This design was run with modified .lib files in place of the original ASAP7 PDK's. Gate delays, capacitances and power were changed (see the excerpt below), so these are not the results of the original ASAP7. The PDK's .lef, .gds and wire RC files are unchanged.

===== config.mk =====
export PLATFORM = asap7
export DESIGN_NAME = evo_xb_csr_arb
export DESIGN_NICKNAME = d
export VERILOG_FILES = /design/src/rtl/evo_xb_csr_arb.sv
export SDC_FILE = /design/constraint.sdc
export NUM_CORES = 1
export LEC_CHECK = 0
export BC_NLDM_LIB_FILES = /design/modified/asap7sc7p5t_AO_RVT_FF_nldm_211120.lib /design/modified/asap7sc7p5t_INVBUF_RVT_FF_nldm_220122.lib /design/modified/asap7sc7p5t_OA_RVT_FF_nldm_211120.lib /design/modified/asap7sc7p5t_SIMPLE_RVT_FF_nldm_211120.lib /design/modified/asap7sc7p5t_SEQ_RVT_FF_nldm_220123.lib
export BUFFER_PORTS_ARGS = -buffer_cell BUFx2_ASAP7_75t_R
export CORE_MARGIN = 1
export CORE_UTILIZATION = 53
export CORNER = BC
export CTS_CLUSTER_SIZE = 24
export DETAILED_ROUTE_END_ITERATION = 7
export PLACE_DENSITY = 0.9
export SYNTH_ARGS = -nofsm -noshare
export SYNTH_HDL_FRONTEND = slang
export SYNTH_SLANG_ARGS = --single-unit
export TNS_END_PERCENT = 20

===== constraint.sdc =====
# times in ps, capacitances in fF
create_clock -name clk -period 560 [get_ports clk]
set_clock_uncertainty 5 [all_clocks]
set_input_delay 112 -clock clk [delete_from_list [all_inputs] [get_ports clk]]
set_output_delay 112 -clock clk [all_outputs]
set_load 10 [all_outputs]

===== src/rtl/evo_xb_csr_arb.sv =====
// evo_xb_csr_arb: round-robin arbiter that serialises single-beat CSR
// reads and writes from NUM_REQ requesters onto one CSR strobe interface.
// Accesses below XB_BASE are rejected with an err pulse and never reach
// the CSR bus.
// Optional feature macro: EVO_XB_ARB_TIMEOUT_EN. When defined, an access
// is aborted with err after TIMEOUT cycles without csr_ack. When it is
// undefined, an access waits for csr_ack indefinitely.
//
// state    | meaning
// ---------+--------------------------------------------------------------
// S_IDLE   | no transaction; pick round-robin winner, latch its request
// S_ACCESS | csr_sel high, waiting for csr_ack (or timeout when enabled)
// S_RESP   | ack pulse to the served requester, rdata valid
// S_ERR    | err pulse to the served requester (window violation/timeout)

module evo_xb_csr_arb #(
    parameter int                NUM_REQ = 2,
    parameter int                ADDR_W  = 12,
    parameter int                DATA_W  = 8,
    parameter logic [ADDR_W-1:0] XB_BASE = 12'h800,
    parameter int                TIMEOUT = 15
) (
    input  logic                       clk,
    input  logic                       rstn,
    input  logic [NUM_REQ-1:0]         req,
    input  logic [NUM_REQ-1:0]         we,
    input  logic [NUM_REQ*ADDR_W-1:0]  addr,
    input  logic [NUM_REQ*DATA_W-1:0]  wdata,
    output logic [NUM_REQ-1:0]         gnt,
    output logic [NUM_REQ-1:0]         ack,
    output logic [NUM_REQ-1:0]         err,
    output logic [DATA_W-1:0]          rdata,
    output logic                       csr_sel,
    output logic                       csr_we,
    output logic [ADDR_W-1:0]          csr_addr,
    output logic [DATA_W-1:0]          csr_wdata,
    input  logic [DATA_W-1:0]          csr_rdata,
    input  logic                       csr_ack
);

    localparam int IDX_W = $clog2(NUM_REQ);
    localparam logic [IDX_W:0] NUM_REQ_L = (IDX_W+1)'(NUM_REQ);

    if (NUM_REQ < 2 || NUM_REQ > 8 || TIMEOUT < 1) begin : g_param_check
        $error("evo_xb_csr_arb: NUM_REQ must be 2..8 and TIMEOUT at least 1");
    end

    typedef enum logic [1:0] {
        S_IDLE,
        S_ACCESS,
        S_RESP,
        S_ERR
    } state_t;

    state_t               state_q, state_d;
    logic [IDX_W-1:0]     idx_q, idx_d;
    logic [IDX_W-1:0]     last_q, last_d;
    logic [NUM_REQ-1:0]   gnt_q, gnt_d;
    logic [NUM_REQ-1:0]   ack_q, ack_d;
    logic [NUM_REQ-1:0]   err_q, err_d;
    logic [DATA_W-1:0]    rdata_q, rdata_d;
    logic                 csr_sel_q, csr_sel_d;
    logic                 csr_we_q, csr_we_d;
    logic [ADDR_W-1:0]    csr_addr_q, csr_addr_d;
    logic [DATA_W-1:0]    csr_wdata_q, csr_wdata_d;

`ifdef EVO_XB_ARB_TIMEOUT_EN
    localparam int CNT_W = $clog2(TIMEOUT + 1);
    logic [CNT_W-1:0]     cnt_q, cnt_d;
`endif

    logic                 win_found;
    logic [IDX_W-1:0]     win_idx;
    logic [IDX_W:0]       cand;
    logic [ADDR_W-1:0]    win_addr;
    logic [DATA_W-1:0]    win_wdata;

    // Round-robin search starting one past the last served requester.
    always_comb begin
        win_found = 1'b0;
        win_idx   = '0;
        cand      = '0;
        for (int k = 1; k <= NUM_REQ; k++) begin
            cand = {1'b0, last_q} + k[IDX_W:0];
            if (cand >= NUM_REQ_L) begin
                cand = cand - NUM_REQ_L;
            end
            if (!win_found && req[cand[IDX_W-1:0]]) begin
                win_found = 1'b1;
                win_idx   = cand[IDX_W-1:0];
            end
        end
    end

    // Select the winning requester's address and write data.
    always_comb begin
        win_addr  = addr[int'(win_idx)*ADDR_W +: ADDR_W];
        win_wdata = wdata[int'(win_idx)*DATA_W +: DATA_W];
    end

    // Next-state and registered-output computation.
    always_comb begin
        state_d     = state_q;
        idx_d       = idx_q;
        last_d      = last_q;
        gnt_d       = gnt_q;
        ack_d       = '0;
        err_d       = '0;
        rdata_d     = rdata_q;
        csr_sel_d   = csr_sel_q;
        csr_we_d    = csr_we_q;
        csr_addr_d  = csr_addr_q;
        csr_wdata_d = csr_wdata_q;
`ifdef EVO_XB_ARB_TIMEOUT_EN
        cnt_d       = cnt_q;
`endif
        case (state_q)
            S_IDLE: begin
                if (win_found) begin
                    idx_d       = win_idx;
                    csr_addr_d  = win_addr;
                    csr_wdata_d = win_wdata;
                    if (win_addr < XB_BASE) begin
                        state_d = S_ERR;
                        err_d   = NUM_REQ'(1) << win_idx;
                    end else begin
                        state_d   = S_ACCESS;
                        csr_sel_d = 1'b1;
                        csr_we_d  = we[win_idx];
                        gnt_d     = NUM_REQ'(1) << win_idx;
`ifdef EVO_XB_ARB_TIMEOUT_EN
                        cnt_d     = CNT_W'(TIMEOUT - 1);
`endif
                    end
                end
            end
            S_ACCESS: begin
                if (csr_ack) begin
                    state_d   = S_RESP;
                    csr_sel_d = 1'b0;
                    csr_we_d  = 1'b0;
                    ack_d     = NUM_REQ'(1) << idx_q;
                    if (!csr_we_q) begin
                        rdata_d = csr_rdata;
                    end
                end
`ifdef EVO_XB_ARB_TIMEOUT_EN
                else if (cnt_q == '0) begin
                    state_d   = S_ERR;
                    csr_sel_d = 1'b0;
                    csr_we_d  = 1'b0;
                    gnt_d     = '0;
                    err_d     = NUM_REQ'(1) << idx_q;
                end else begin
                    cnt_d = cnt_q - 1'b1;
                end
`endif
            end
            S_RESP: begin
                state_d = S_IDLE;
                gnt_d   = '0;
                last_d  = idx_q;
            end
            S_ERR: begin
                state_d = S_IDLE;
                gnt_d   = '0;
                last_d  = idx_q;
            end
            default: begin
                state_d = S_IDLE;
            end
        endcase
    end

    // State and output registers; reset abandons any transaction in flight.
    always_ff @(posedge clk or negedge rstn) begin
        if (!rstn) begin
            state_q     <= S_IDLE;
            idx_q       <= '0;
            last_q      <= IDX_W'(NUM_REQ - 1);
            gnt_q       <= '0;
            ack_q       <= '0;
            err_q       <= '0;
            rdata_q     <= '0;
            csr_sel_q   <= 1'b0;
            csr_we_q    <= 1'b0;
            csr_addr_q  <= '0;
            csr_wdata_q <= '0;
`ifdef EVO_XB_ARB_TIMEOUT_EN
            cnt_q       <= '0;
`endif
        end else begin
            state_q     <= state_d;
            idx_q       <= idx_d;
            last_q      <= last_d;
            gnt_q       <= gnt_d;
            ack_q       <= ack_d;
            err_q       <= err_d;
            rdata_q     <= rdata_d;
            csr_sel_q   <= csr_sel_d;
            csr_we_q    <= csr_we_d;
            csr_addr_q  <= csr_addr_d;
            csr_wdata_q <= csr_wdata_d;
`ifdef EVO_XB_ARB_TIMEOUT_EN
            cnt_q       <= cnt_d;
`endif
        end
    end

    assign gnt       = gnt_q;
    assign ack       = ack_q;
    assign err       = err_q;
    assign rdata     = rdata_q;
    assign csr_sel   = csr_sel_q;
    assign csr_we    = csr_we_q;
    assign csr_addr  = csr_addr_q;
    assign csr_wdata = csr_wdata_q;

endmodule

===== asap7_excerpts/config.mk =====
# Excerpt of asap7/config.mk
# A value set with ?= is a default, which the design's own settings replace.
export DONT_USE_CELLS          = *x1p*_ASAP7* *xp*_ASAP7*
export DONT_USE_CELLS          += SDF* ICG*
export IO_PLACER_H             ?= M4
export IO_PLACER_V             ?= M5
export PLACE_DENSITY ?= 0.60
export MIN_ROUTING_LAYER       ?= M2
export MIN_CLK_ROUTING_LAYER   ?= M4
export MAX_ROUTING_LAYER       ?= M7

===== asap7_excerpts/tech.lef =====
# Excerpt of asap7/lef/asap7_tech_1x_201209.lef
LAYER M2
  TYPE ROUTING ;
  DIRECTION HORIZONTAL ;
  WIDTH 0.018 ;
  PITCH 0.045 0.036 ;
END M2
LAYER M3
  TYPE ROUTING ;
  DIRECTION VERTICAL ;
  PITCH 0.036 ;
  WIDTH 0.018 ;
END M3
LAYER M4
  TYPE ROUTING ;
  DIRECTION HORIZONTAL ;
  PITCH 0.048 ;
  WIDTH 0.024 ;
END M4
LAYER M5
  TYPE ROUTING ;
  DIRECTION VERTICAL ;
  PITCH 0.048 ;
  WIDTH 0.024 ;
END M5
LAYER M6
  TYPE ROUTING ;
  DIRECTION HORIZONTAL ;
  PITCH 0.064 ;
  WIDTH 0.032 ;
END M6
LAYER M7
  TYPE ROUTING ;
  DIRECTION VERTICAL ;
  PITCH 0.064 ;
  WIDTH 0.032 ;
  TYPE ROUTING ;
  DIRECTION VERTICAL ;
END M7
# Excerpt of asap7/lef/asap7sc7p5t_28_R_1x_220121a.lef
SITE asap7sc7p5t
  CLASS CORE ;
  SIZE 0.054 BY 0.270 ;
END asap7sc7p5t

===== asap7_excerpts/setRC.tcl =====
# Excerpt of asap7/setRC.tcl
# kohm/um and fF/um, for estimates until the routed wires are extracted.
set_layer_rc -layer M2 -resistance 4.62311E-02 -capacitance 1.84542E-01
set_layer_rc -layer M3 -resistance 3.63251E-02 -capacitance 1.53955E-01
set_layer_rc -layer M4 -resistance 2.03083E-02 -capacitance 1.89434E-01
set_layer_rc -layer M5 -resistance 1.93005E-02 -capacitance 1.71593E-01
set_layer_rc -layer M6 -resistance 1.18619E-02 -capacitance 1.76146E-01
set_layer_rc -layer M7 -resistance 1.25311E-02 -capacitance 1.47030E-01
set_wire_rc -signal -resistance 3.23151E-02 -capacitance 1.73323E-01
set_wire_rc -clock -resistance 5.13971E-02 -capacitance 1.44549E-01

===== asap7_excerpts/modified/cells.lib =====
/* Modified .lib (not the original ASAP7 values) */
/* Excerpt of the modified library that the flow read. It holds, for a selection of cell families,
   the type with the most total area after synthesis. It also covers part of the worst setup path
   after layout. Delay tables are given for some arcs of that path, cut to the rows and columns near
   its slews and loads. The other tables are samples, cut to their first index points. All files
   have the units and conditions of the first. Other cells, attributes and tables are omitted. */
/* /design/modified/asap7sc7p5t_AO_RVT_FF_nldm_211120.lib (modified) */
library (asap7sc7p5t_AO_RVT_FF_nldm_211120) {
  delay_model : table_lookup;
  capacitive_load_unit (1,ff);
  leakage_power_unit : "1pW";
  time_unit : "1ps";
  voltage_unit : "1V";
  input_threshold_pct_fall : 50;
  input_threshold_pct_rise : 50;
  nom_voltage : 0.77;
  output_threshold_pct_fall : 50;
  output_threshold_pct_rise : 50;
  slew_lower_threshold_pct_fall : 10;
  slew_lower_threshold_pct_rise : 10;
  slew_upper_threshold_pct_fall : 90;
  slew_upper_threshold_pct_rise : 90;
  lu_table_template (delay_template_7x7_x1) {
    variable_1 : input_net_transition;
    variable_2 : total_output_net_capacitance;
  }
  cell (AO21x1_ASAP7_75t_R) {
    area : 0.08748;
    leakage_power () {
      value : 70.533;
    }
    pin (Y) {
      direction : output;
      function : "(A1 * A2) + (B)";
      timing () {
        related_pin : "A1";
        timing_sense : positive_unate;
        timing_type : combinational;
        cell_rise (delay_template_7x7_x1) {
          index_1 ("5, 10, 20");
          index_2 ("0.72, 1.44, 2.88");
          values ( \
            "10.7058, 12.6808, 16.2183", \
            "11.4681, 13.4463, 16.9791", \
            "12.7302, 14.7446, 18.315" \
          );
        }
      }
    }
    pin (A1) {
      direction : input;
      capacitance : 0.77501;
    }
    pin (A2) {
      direction : input;
      capacitance : 0.792716;
    }
    pin (B) {
      direction : input;
      capacitance : 0.793079;
    }
  }
}
/* /design/modified/asap7sc7p5t_INVBUF_RVT_FF_nldm_220122.lib (modified) */
library (asap7sc7p5t_INVBUF_RVT_FF_nldm_211120) {
  lu_table_template (delay_template_7x7_x1) {
    variable_1 : input_net_transition;
    variable_2 : total_output_net_capacitance;
  }
  cell (BUFx2_ASAP7_75t_R) {
    area : 0.0729;
    pin (Y) {
      direction : output;
      function : "A";
      timing () {
        related_pin : "A";
        timing_sense : positive_unate;
        timing_type : combinational;
        cell_rise (delay_template_7x7_x1) {
          index_1 ("10, 20");
          index_2 ("2.88, 5.76, 11.52, 23.04");
          values ( \
            "25.1897, 31.3861, 43.1016, 66.1301", \
            "29.2943, 35.475, 47.1889, 70.2337" \
          );
        }
      }
    }
    pin (A) {
      direction : input;
      capacitance : 0.525108;
    }
  }
  cell (BUFx6f_ASAP7_75t_R) {
    area : 0.1458;
    leakage_power () {
      value : 148.73;
    }
    pin (Y) {
      direction : output;
      function : "A";
    }
    pin (A) {
      direction : input;
      capacitance : 1.21318;
    }
  }
  cell (INVx1_ASAP7_75t_R) {
    area : 0.04374;
    leakage_power () {
      value : 30.0069;
    }
    pin (Y) {
      direction : output;
      function : "!A";
      timing () {
        related_pin : "A";
        timing_sense : negative_unate;
        timing_type : combinational;
        cell_rise (delay_template_7x7_x1) {
          index_1 ("40, 80");
          index_2 ("0.72, 1.44, 2.88");
          values ( \
            "11.3509, 15.0785, 21.0119", \
            "15.2565, 20.3744, 28.2838" \
          );
        }
      }
    }
    pin (A) {
      direction : input;
      capacitance : 0.581159;
    }
  }
}
/* /design/modified/asap7sc7p5t_OA_RVT_FF_nldm_211120.lib (modified) */
library (asap7sc7p5t_OA_RVT_FF_nldm_211120) {
  lu_table_template (delay_template_7x7_x1) {
    variable_1 : input_net_transition;
    variable_2 : total_output_net_capacitance;
  }
  power_lut_template (power_template_7x7_x1) {
    variable_1 : input_transition_time;
    variable_2 : total_output_net_capacitance;
  }
  cell (OA21x2_ASAP7_75t_R) {
    area : 0.10206;
    leakage_power () {
      value : 121.945;
    }
    pin (Y) {
      direction : output;
      function : "(A1 * B) + (A2 * B)";
      timing () {
        related_pin : "A1";
        timing_sense : positive_unate;
        timing_type : combinational;
        cell_rise (delay_template_7x7_x1) {
          index_1 ("5, 10, 20");
          index_2 ("1.44, 2.88");
          values ( \
            "21.4609, 24.9333", \
            "23.4663, 26.9394", \
            "27.311, 30.7484" \
          );
        }
      }
      internal_power () {
        related_pin : "B";
        when : "(!A1 * A2)";
        rise_power (power_template_7x7_x1) {
          index_1 ("5, 10");
          index_2 ("1.44, 2.88, 5.76");
          values ( \
            "0.126027, 0.131859, 0.138358", \
            "0.122602, 0.128048, 0.134892" \
          );
        }
      }
    }
    pin (A1) {
      direction : input;
      capacitance : 0.531787;
    }
    pin (A2) {
      direction : input;
      capacitance : 0.557701;
    }
    pin (B) {
      direction : input;
      capacitance : 0.547236;
    }
  }
}
/* /design/modified/asap7sc7p5t_SIMPLE_RVT_FF_nldm_211120.lib (modified) */
library (asap7sc7p5t_SIMPLE_RVT_FF_nldm_250407) {
  lu_table_template (delay_template_7x7) {
    variable_1 : input_net_transition;
    variable_2 : total_output_net_capacitance;
  }
  power_lut_template (power_template_7x7) {
    variable_1 : input_transition_time;
    variable_2 : total_output_net_capacitance;
  }
  cell (AND2x2_ASAP7_75t_R) {
    area : 0.08748;
    cell_leakage_power : 73.1116;
    leakage_power () {
      value : 73.1116;
    }
    pin (Y) {
      direction : output;
      function : "(A * B)";
      timing () {
        related_pin : "A";
        timing_sense : positive_unate;
        timing_type : combinational;
        cell_rise (delay_template_7x7) {
          index_1 ("5, 10");
          index_2 ("1.44, 2.88, 5.76");
          values ( \
            "15.686, 18.3719, 23.0051", \
            "16.733, 19.4163, 24.0434" \
          );
        }
      }
      internal_power () {
        related_pin : "B";
        rise_power (power_template_7x7) {
          index_1 ("5, 10");
          index_2 ("1.44, 2.88");
          values ( \
            "0.323385, 0.334184", \
            "0.318496, 0.327935" \
          );
        }
      }
    }
    pin (A) {
      direction : input;
      capacitance : 0.554216;
    }
    pin (B) {
      direction : input;
      capacitance : 0.565471;
    }
  }
  cell (NAND2x1_ASAP7_75t_R) {
    area : 0.08748;
    cell_leakage_power : 54.7671;
    leakage_power () {
      value : 54.7671;
    }
    pin (Y) {
      direction : output;
      function : "(!A) + (!B)";
      timing () {
        related_pin : "A";
        timing_sense : negative_unate;
        timing_type : combinational;
        cell_rise (delay_template_7x7) {
          index_1 ("5, 10, 20");
          index_2 ("0.72, 1.44");
          values ( \
            "8.68553, 10.9281", \
            "10.5213, 12.7772", \
            "13.7696, 16.4538" \
          );
        }
      }
    }
    pin (A) {
      direction : input;
      capacitance : 1.03582;
    }
    pin (B) {
      direction : input;
      capacitance : 1.03733;
    }
  }
  cell (NOR2x1_ASAP7_75t_R) {
    area : 0.08748;
    cell_leakage_power : 27.9825;
    leakage_power () {
      value : 27.9825;
    }
    pin (Y) {
      direction : output;
      function : "(!A * !B)";
      timing () {
        related_pin : "A";
        timing_sense : negative_unate;
        timing_type : combinational;
        cell_rise (delay_template_7x7) {
          index_1 ("5, 10");
          index_2 ("0.72, 1.44");
          values ( \
            "7.34494, 9.38989", \
            "8.66425, 10.7745" \
          );
        }
      }
    }
    pin (A) {
      direction : input;
      capacitance : 0.980496;
    }
    pin (B) {
      direction : input;
      capacitance : 0.993771;
    }
  }
  cell (OR3x1_ASAP7_75t_R) {
    area : 0.08748;
    cell_leakage_power : 62.6138;
    leakage_power () {
      value : 62.6138;
    }
    pin (Y) {
      direction : output;
      function : "(A) + (B) + (C)";
      timing () {
        related_pin : "A";
        timing_sense : positive_unate;
        timing_type : combinational;
        cell_rise (delay_template_7x7) {
          index_1 ("5, 10, 20");
          index_2 ("0.72, 1.44");
          values ( \
            "8.88712, 10.7388", \
            "10.1391, 11.9931", \
            "11.8491, 13.7299" \
          );
        }
      }
    }
    pin (A) {
      direction : input;
      capacitance : 0.719065;
    }
    pin (B) {
      direction : input;
      capacitance : 0.674506;
    }
    pin (C) {
      direction : input;
      capacitance : 0.710895;
    }
  }
  cell (TIEHIx1_ASAP7_75t_R) {
    area : 0.04374;
    cell_leakage_power : 0.570798;
    leakage_power () {
      value : 0.570798;
    }
    pin (H) {
      direction : output;
      function : "1";
    }
  }
}
/* /design/modified/asap7sc7p5t_SEQ_RVT_FF_nldm_220123.lib (modified) */
library (asap7sc7p5t_SEQ_RVT_FF_nldm_220123) {
  lu_table_template (delay_template_7x7) {
    variable_1 : input_net_transition;
    variable_2 : total_output_net_capacitance;
  }
  power_lut_template (passive_power_template_7x1) {
    variable_1 : input_transition_time;
  }
  cell (DFFASRHQNx1_ASAP7_75t_R) {
    area : 0.37908;
    leakage_power () {
      value : 137.283;
    }
    pin (QN) {
      direction : output;
      function : "IQN";
      timing () {
        related_pin : "CLK";
        timing_sense : non_unate;
        timing_type : rising_edge;
        cell_fall (delay_template_7x7) {
          index_1 ("10, 20, 40, 80");
          index_2 ("5.76, 11.52");
          values ( \
            "70.6684, 89.6213", \
            "74.0906, 93.0403", \
            "79.148, 98.1092", \
            "85.867, 104.849" \
          );
        }
      }
    }
    pin (CLK) {
      direction : input;
      capacitance : 0.452837;
      internal_power () {
        when : "(!D * !RESETN * !SETN * !QN)";
        rise_power (passive_power_template_7x1) {
          index_1 ("5, 10");
          values ( \
            "0.190665, 0.187906" \
          );
        }
      }
    }
    pin (D) {
      direction : input;
      capacitance : 0.561086;
    }
    pin (RESETN) {
      direction : input;
      capacitance : 0.722618;
    }
    pin (SETN) {
      direction : input;
      capacitance : 1.04801;
    }
    ff (IQN,IQNN) {
      clear : "!SETN";
      clocked_on : "CLK";
      next_state : "!D";
      preset : "!RESETN";
    }
  }
}

(results with the modified .lib)
== After elaboration in Yosys (flattened, before gate mapping) ==
Index checks and enable logic that the tools add are counted.

* Flip-flop bits (word level): 40
* Latch bits: 0
* RAM bits: 0
* Memory bits (read-only): 0
* Bits of input ports: 55
* Output and inout port bits: 36
* Logic and storage cells: 75
* Memories: 0

* Add/sub/neg operators: 4
* Multiply operators: 1
* Div/mod/pow operators: 0
* $lt $le $gt $ge: 6
* Equality and inequality tests: 6
* Shift operators: 4
* Mux-type cells: 31
* Bitwise logic cells: 1
* Reduce and logical (&&, ||, !) cells: 11

{| class="wikitable"
|+ Operator list
! kind !! count
|-
| $shiftx A24 B6 Y12 || 1
|-
| $mux W2 || 10
|-
| $mux W1 || 17
|-
| $shiftx A16 B5 Y8 || 1
|-
| $lt A12 B12 Y1 const B || 1
|-
| $lt A1 B2 Y1 const B || 3
|-
| $ne A2 B2 Y1 const B || 3
|-
| $pmux W2 S3 || 1
|-
| $reduce_and A3 Y1 || 2
|-
| $eq A2 B2 Y1 const B || 2
|-
| $ge A2 B2 Y1 const B || 2
|-
| $pmux W1 S2 || 2
|-
| $pmux W2 S2 || 1
|-
| $reduce_and A2 Y1 || 2
|-
| $reduce_and A4 Y1 || 1
|-
| $reduce_bool A2 Y1 || 2
|-
| $shl A1 B1 Y2 const A || 2
|-
| $mul A1 B2 Y3 const B || 1
|-
| $add A1 B1 Y2 const B || 1
|-
| $add A1 B2 Y2 const B || 1
|-
| $eq A2 B1 Y1 const B || 1
|-
| $logic_not A2 Y1 || 1
|-
| $reduce_or A2 Y1 || 1
|-
| $sub A1 B1 Y1 const B || 2
|-
| other kinds (3) || 3
|}

== Logic depth before layout (Yosys ltp) ==
* Word-level depth: 15
* Gate-level depth with buffers: 7
* Gate-level depth less buffers: 5

== Worst setup path before layout ==
No wires, ideal clock.

* Path type: input -> register
* Start: in req[1]
* End: reg csr_addr_q[10], in the netlist csr_addr[10]
* Library setup time: 18.3 ps
* Data arrival time: 234.0 ps
* Data required time: 536.7 ps
* Slack: 302.7 ps
* Cell stages on the path: 6
* Buffers on the path: 2
* Cell sequence: BUFx6f OA21x2 BUFx6f AND2x2 OR3x1 OA21x2

* Cells in the longest elaborated chain, start to end: 8
* Elaborated cells on any way between the ends: 13
* Classes of those cells: mul: 1; shift: 1; mux: 8; reduce/logical: 3

{| class="wikitable"
|+ Ends and longest elaborated chain
! what !! RTL line !! source
|-
| start: declaration || 25 || <nowiki>input logic [NUM_REQ-1:0] req,</nowiki>
|-
| $mux W1 (not written as such) (2 in a row) || 88 || <nowiki>if (!win_found && req[cand[IDX_W-1:0]]) begin</nowiki>
|-
| $mux W1 || 88 ||
|-
| $logic_not A1 Y1 || 88 ||
|-
| $logic_and A1 B1 Y1 || 88 ||
|-
| $mux W1 || 88 ||
|-
| $mul A1 B2 Y3 || 97 || <nowiki>win_addr = addr[int'(win_idx)*ADDR_W +: ADDR_W];</nowiki>
|-
| $shiftx A24 B6 Y12 || 97 ||
|-
| end signal: assignment || 202 || <nowiki>csr_addr_q <= csr_addr_d;</nowiki>
|-
| end: declaration || 64 || <nowiki>logic [ADDR_W-1:0] csr_addr_q, csr_addr_d;</nowiki>
|}

Several ways; a longest one is shown, not always the timed one. The select of a mux whose other input is x is not followed.
A chain may end at the register's enable or synchronous reset.

== Final worst setup path ==
* Start: reg csr_we_q, in the netlist csr_we
* End: out csr_we

{| class="wikitable"
|+ RTL lines
! what !! RTL line !! source
|-
| start: declaration || 63 || <nowiki>logic csr_we_q, csr_we_d;</nowiki>
|-
| start signal: assignment || 201 || <nowiki>csr_we_q <= csr_we_d;</nowiki>
|-
| end: declaration || 34 || <nowiki>output logic csr_we,</nowiki>
|}

No word-level cell between the ends.

== The excerpt's cells in the synthesized netlist ==
{| class="wikitable"
|+ Cells by type
! cell type !! count !! area (um^2)
|-
| DFFASRHQNx1 || 40 || 15.163
|-
| AND2x2 || 41 || 3.587
|-
| OA21x2 || 27 || 2.756
|-
| OR3x1 || 22 || 1.925
|-
| INVx1 || 41 || 1.793
|-
| BUFx6f || 9 || 1.312
|-
| AO21x1 || 13 || 1.137
|-
| NAND2x1 || 5 || 0.437
|-
| NOR2x1 || 4 || 0.350
|-
| BUFx2 || 1 || 0.073
|-
| TIEHIx1 || 1 || 0.044
|-
| other types (13) || 24 || 2.449
|-
| all cells || 228 || 31.026
|}

== Cell delays on the worst setup path of the routed design ==
With extracted wires. A load is pins plus wire; the timer also models wire resistance, so a delay can differ from the table's value at that load.

* Path type: register -> output
* Launch clock arrival: 56.7 ps

{| class="wikitable"
|+ Arcs
! cell type !! arc !! edges !! wire delay to the input (ps) !! input transition (ps) !! load (fF) !! cell delay (ps)
|-
| DFFASRHQNx1 || CLK->QN || rise->fall || 0.0 || 33.4 || 9.13 || 88.0
|-
| INVx1 || A->Y || fall->rise || 0.9 || 72.6 || 0.54 || 13.3
|-
| BUFx2 || A->Y || rise->rise || 0.0 || 16.1 || 10.17 || 42.4
|}

* Data arrival time: 202.2 ps
* Data required time: 443.0 ps
* Slack: 240.8 ps

(results with the modified .lib)
==> flow_metrics.env <==
export IMPL_overflow=0
export IMPL_grt_usage=0.0875
export IMPL_synth_top_area_cell="DFFASRHQNx1"
export IMPL_routed_wl_um=631
export IMPL_grt_max_degree=41
export IMPL_final_common_cell="BUFx2"
export IMPL_crit_arrival_ps=202
export IMPL_netlist_area_um2=31.0
export IMPL_dr_wl_m3_um=299
export IMPL_setup_violations=0
export IMPL_ys_ff_latch=40
export IMPL_maxSlewHeadroom=0.460
export IMPL_fmax_ghz=3.13
export IMPL_powerDensity_nw_per_um2=13500
export IMPL_clockRootBuffer="BUFx2"
export IMPL_fp_dieH_um=9.65
export IMPL_grt_pass1_vias=2369
export IMPL_path_max_fanout=11
export IMPL_antennaDiodeCount=0
export IMPL_required_ps=443
export IMPL_utilization=0.694
export IMPL_gp_congestion=0.521
export IMPL_clk_latency_ps=58
export IMPL_endpoint_kind="output pin"
export IMPL_synth_area_top_cells="DFFASRHQNx1 49%, AND2x2 12%, OA21x2 8.9%"
export IMPL_cp_slowest_cell="DFFASRHQNx1"
export IMPL_fin_area_um2=39.9
export IMPL_ir_worst_vdd_mv=2.73
export IMPL_post_drt_wl_per_cell_um=1.55
export IMPL_worstMarginPinSlew_ps=173
export IMPL_area_growth_syn_to_layout_pct=28.7
export IMPL_drc=0
export IMPL_ys_types=24
export IMPL_cts_tree="done"
export IMPL_place_area_um2=39.2
export IMPL_fin_crit_ps=319
export IMPL_clkTransAtPathRegs_ps=33
export IMPL_netlist_instances=228
export IMPL_drtIter0Drc=74
export IMPL_wl_m2_um=205
export IMPL_top_layer_used="M5"
export IMPL_finalHoldViolations=0
export IMPL_via_count=2334
export IMPL_syn_avg_cell_area_um2=0.136
export IMPL_viasPerCell=5.73
export IMPL_htree_levels=2
export IMPL_synth_top_area_share=0.489
export IMPL_die_w_um=9.65
export IMPL_cts_sinks=40
export IMPL_cts_repair_resized=0
export IMPL_synth_warnings=1
export IMPL_report_final_slew_viol_count=0
export IMPL_dp_hpwl_um=500
export IMPL_num_rows=28
export IMPL_min_path_type="flip-flop to flip-flop"
export IMPL_io_buffer_count=90
export IMPL_start_kind="flip-flop"
export IMPL_final_nets=406
export IMPL_core_um2=57.6
export IMPL_fin_crit_sh=0.570
export IMPL_io_pin_count=91
export IMPL_dr_wl_m4_um=70
export IMPL_drv_cap=0
export IMPL_postCtsSetupBuffers=0
export IMPL_cp_num_buf_inv=2
export IMPL_seq_area_frac_synth=0.489
export IMPL_critPathMaxStageDelay_ps=88
export IMPL_cts_hold_buf=0
export IMPL_drive_gt1_frac=0.484
export IMPL_path_class="flip-flop to output pin"
export IMPL_cpLargestDelayFamily="flip-flops"
export IMPL_status="finished clean"
export IMPL_cts_buffers=5
export IMPL_antenna_left=0
export IMPL_grt_first_pass_wirelength_um=1010
export IMPL_die_area_um2=93.1
export IMPL_dr_pass1_iters=3
export IMPL_p_leak_nw=15.2
export IMPL_fin_tns_setup_ps=0
export IMPL_start_util=0.539
export IMPL_rsz0062_at_grt="no"
export IMPL_path_cells="INVx1, BUFx2"
export IMPL_layout_common_cells="96 x BUFx2, 41 x INVx1, 41 x AND2x2"
export IMPL_clock_path_buffers=2
[report_power, final]
part | internal, mW | switching (mW)
clock | 0.0188 | 0.0302
sequential | 0.103 | 0.0287
combinational | 0.0930 | 0.266
total | 0.215 | 0.325
[area by class of cell]
| class | instances | area (µm²) |
|---|---|---|
| sequential | 40 | 15.2 |
| tap | 56 | 1.63 |
| fill | 356 | 17.6 |
| inverter | 42 | 1.87 |
| tie | 40 | 1.75 |
| multi-input combinational | 132 | 12.3 |
| clock buffer | 7 | 0.671 |
| timing repair buffer | 90 | 6.56 |
[worst reg2reg max path, delay by kind of cell, from the launching register on]
kind / cells / stage delay, ps
compound gates: 2 / 75
buf+inv: 1 / 9
flops: 1 / 90
simple gates: 2 / 63
[final timing paths]
check	startpoint	endpoint	slack, ps	cells past startpoint
max in group asynchronous	rstn	last_q$_DFFE_PN1P_	396	1
min	csr_sel$_DFFE_PN0P_	csr_sel$_DFFE_PN0P_	42	1
max reg2reg	state_q[1]$_DFFE_PN0P_	csr_we$_DFFE_PN0P_	305	5
max	csr_we$_DFFE_PN0P_	csr_we	241	2
min reg2reg	csr_sel$_DFFE_PN0P_	csr_sel$_DFFE_PN0P_	42	1
min in group asynchronous	rstn	rdata[1]$_DFFE_PN0P_	78	1
[Yosys cell counts]
| cell type | n |
|---|---|
| OA21x2 | 27 |
| OAI21x1 | 3 |
| TIEHIx1 | 1 |
| INVx1 | 41 |
| AO32x1 | 1 |
| BUFx6f | 9 |
| OR3x1 | 22 |
| BUFx3 | 2 |
| NOR2x1 | 4 |
| NAND2x1 | 5 |
| OR2x2 | 1 |
| OA211x2 | 1 |
| AND3x1 | 9 |
| AND2x2 | 41 |
| BUFx4f | 1 |
| AND5x1 | 1 |
| INVx3 | 1 |
| DFFASRHQNx1 | 40 |
| AOI21x1 | 1 |
| NAND2x2 | 1 |
| AND4x1 | 1 |
| AO21x1 | 13 |
| AND2x4 | 1 |
| BUFx2 | 1 |
[logic make-up (layout without fill, tap and decap cells)]
| family | count (synthesis) | count (layout) | synth area share |
|---|---|---|---|
| other | 1 | 40 | 0.00141 |
| buffers and inverters | 55 | 139 | 0.114 |
| and+or+nand+nor | 86 | 86 | 0.248 |
| DFF | 40 | 40 | 0.489 |
| AOI/OAI and AO/OA | 46 | 46 | 0.148 |
[state kept, by name, summed over array words and instances, names as in the netlist]
| signal | flops |
|---|---|
| err | 2 |
| last_q | 1 |
| state_q | 2 |
| idx_q | 1 |
| rdata | 8 |
| csr_sel | 1 |
| gnt | 2 |
| csr_we | 1 |
| csr_wdata | 8 |
| ack | 2 |
| csr_addr | 12 |
[stage by stage]
stage	power, mW	instances	setup slack, ps	hold WS, ps
floorplan	0.442	267	303	40.3
global placement	0.489	400	251	42.6
detailed placement	0.494	400	246	42.2
CTS	0.542	407	240	41.5
global route	0.558	407	234	42.9
finish	0.540	407	241	42.0
[metal layers]
metal / global-route usage / up-vias
M5: 0.0478 / 0
M3: 0.181 / 170
M1: - / 917
M7: 0 / -
M4: 0.0231 / 70
M6: 0 / 0
M2: 0.177 / 1177
Power figures use the tool's default switching activity.
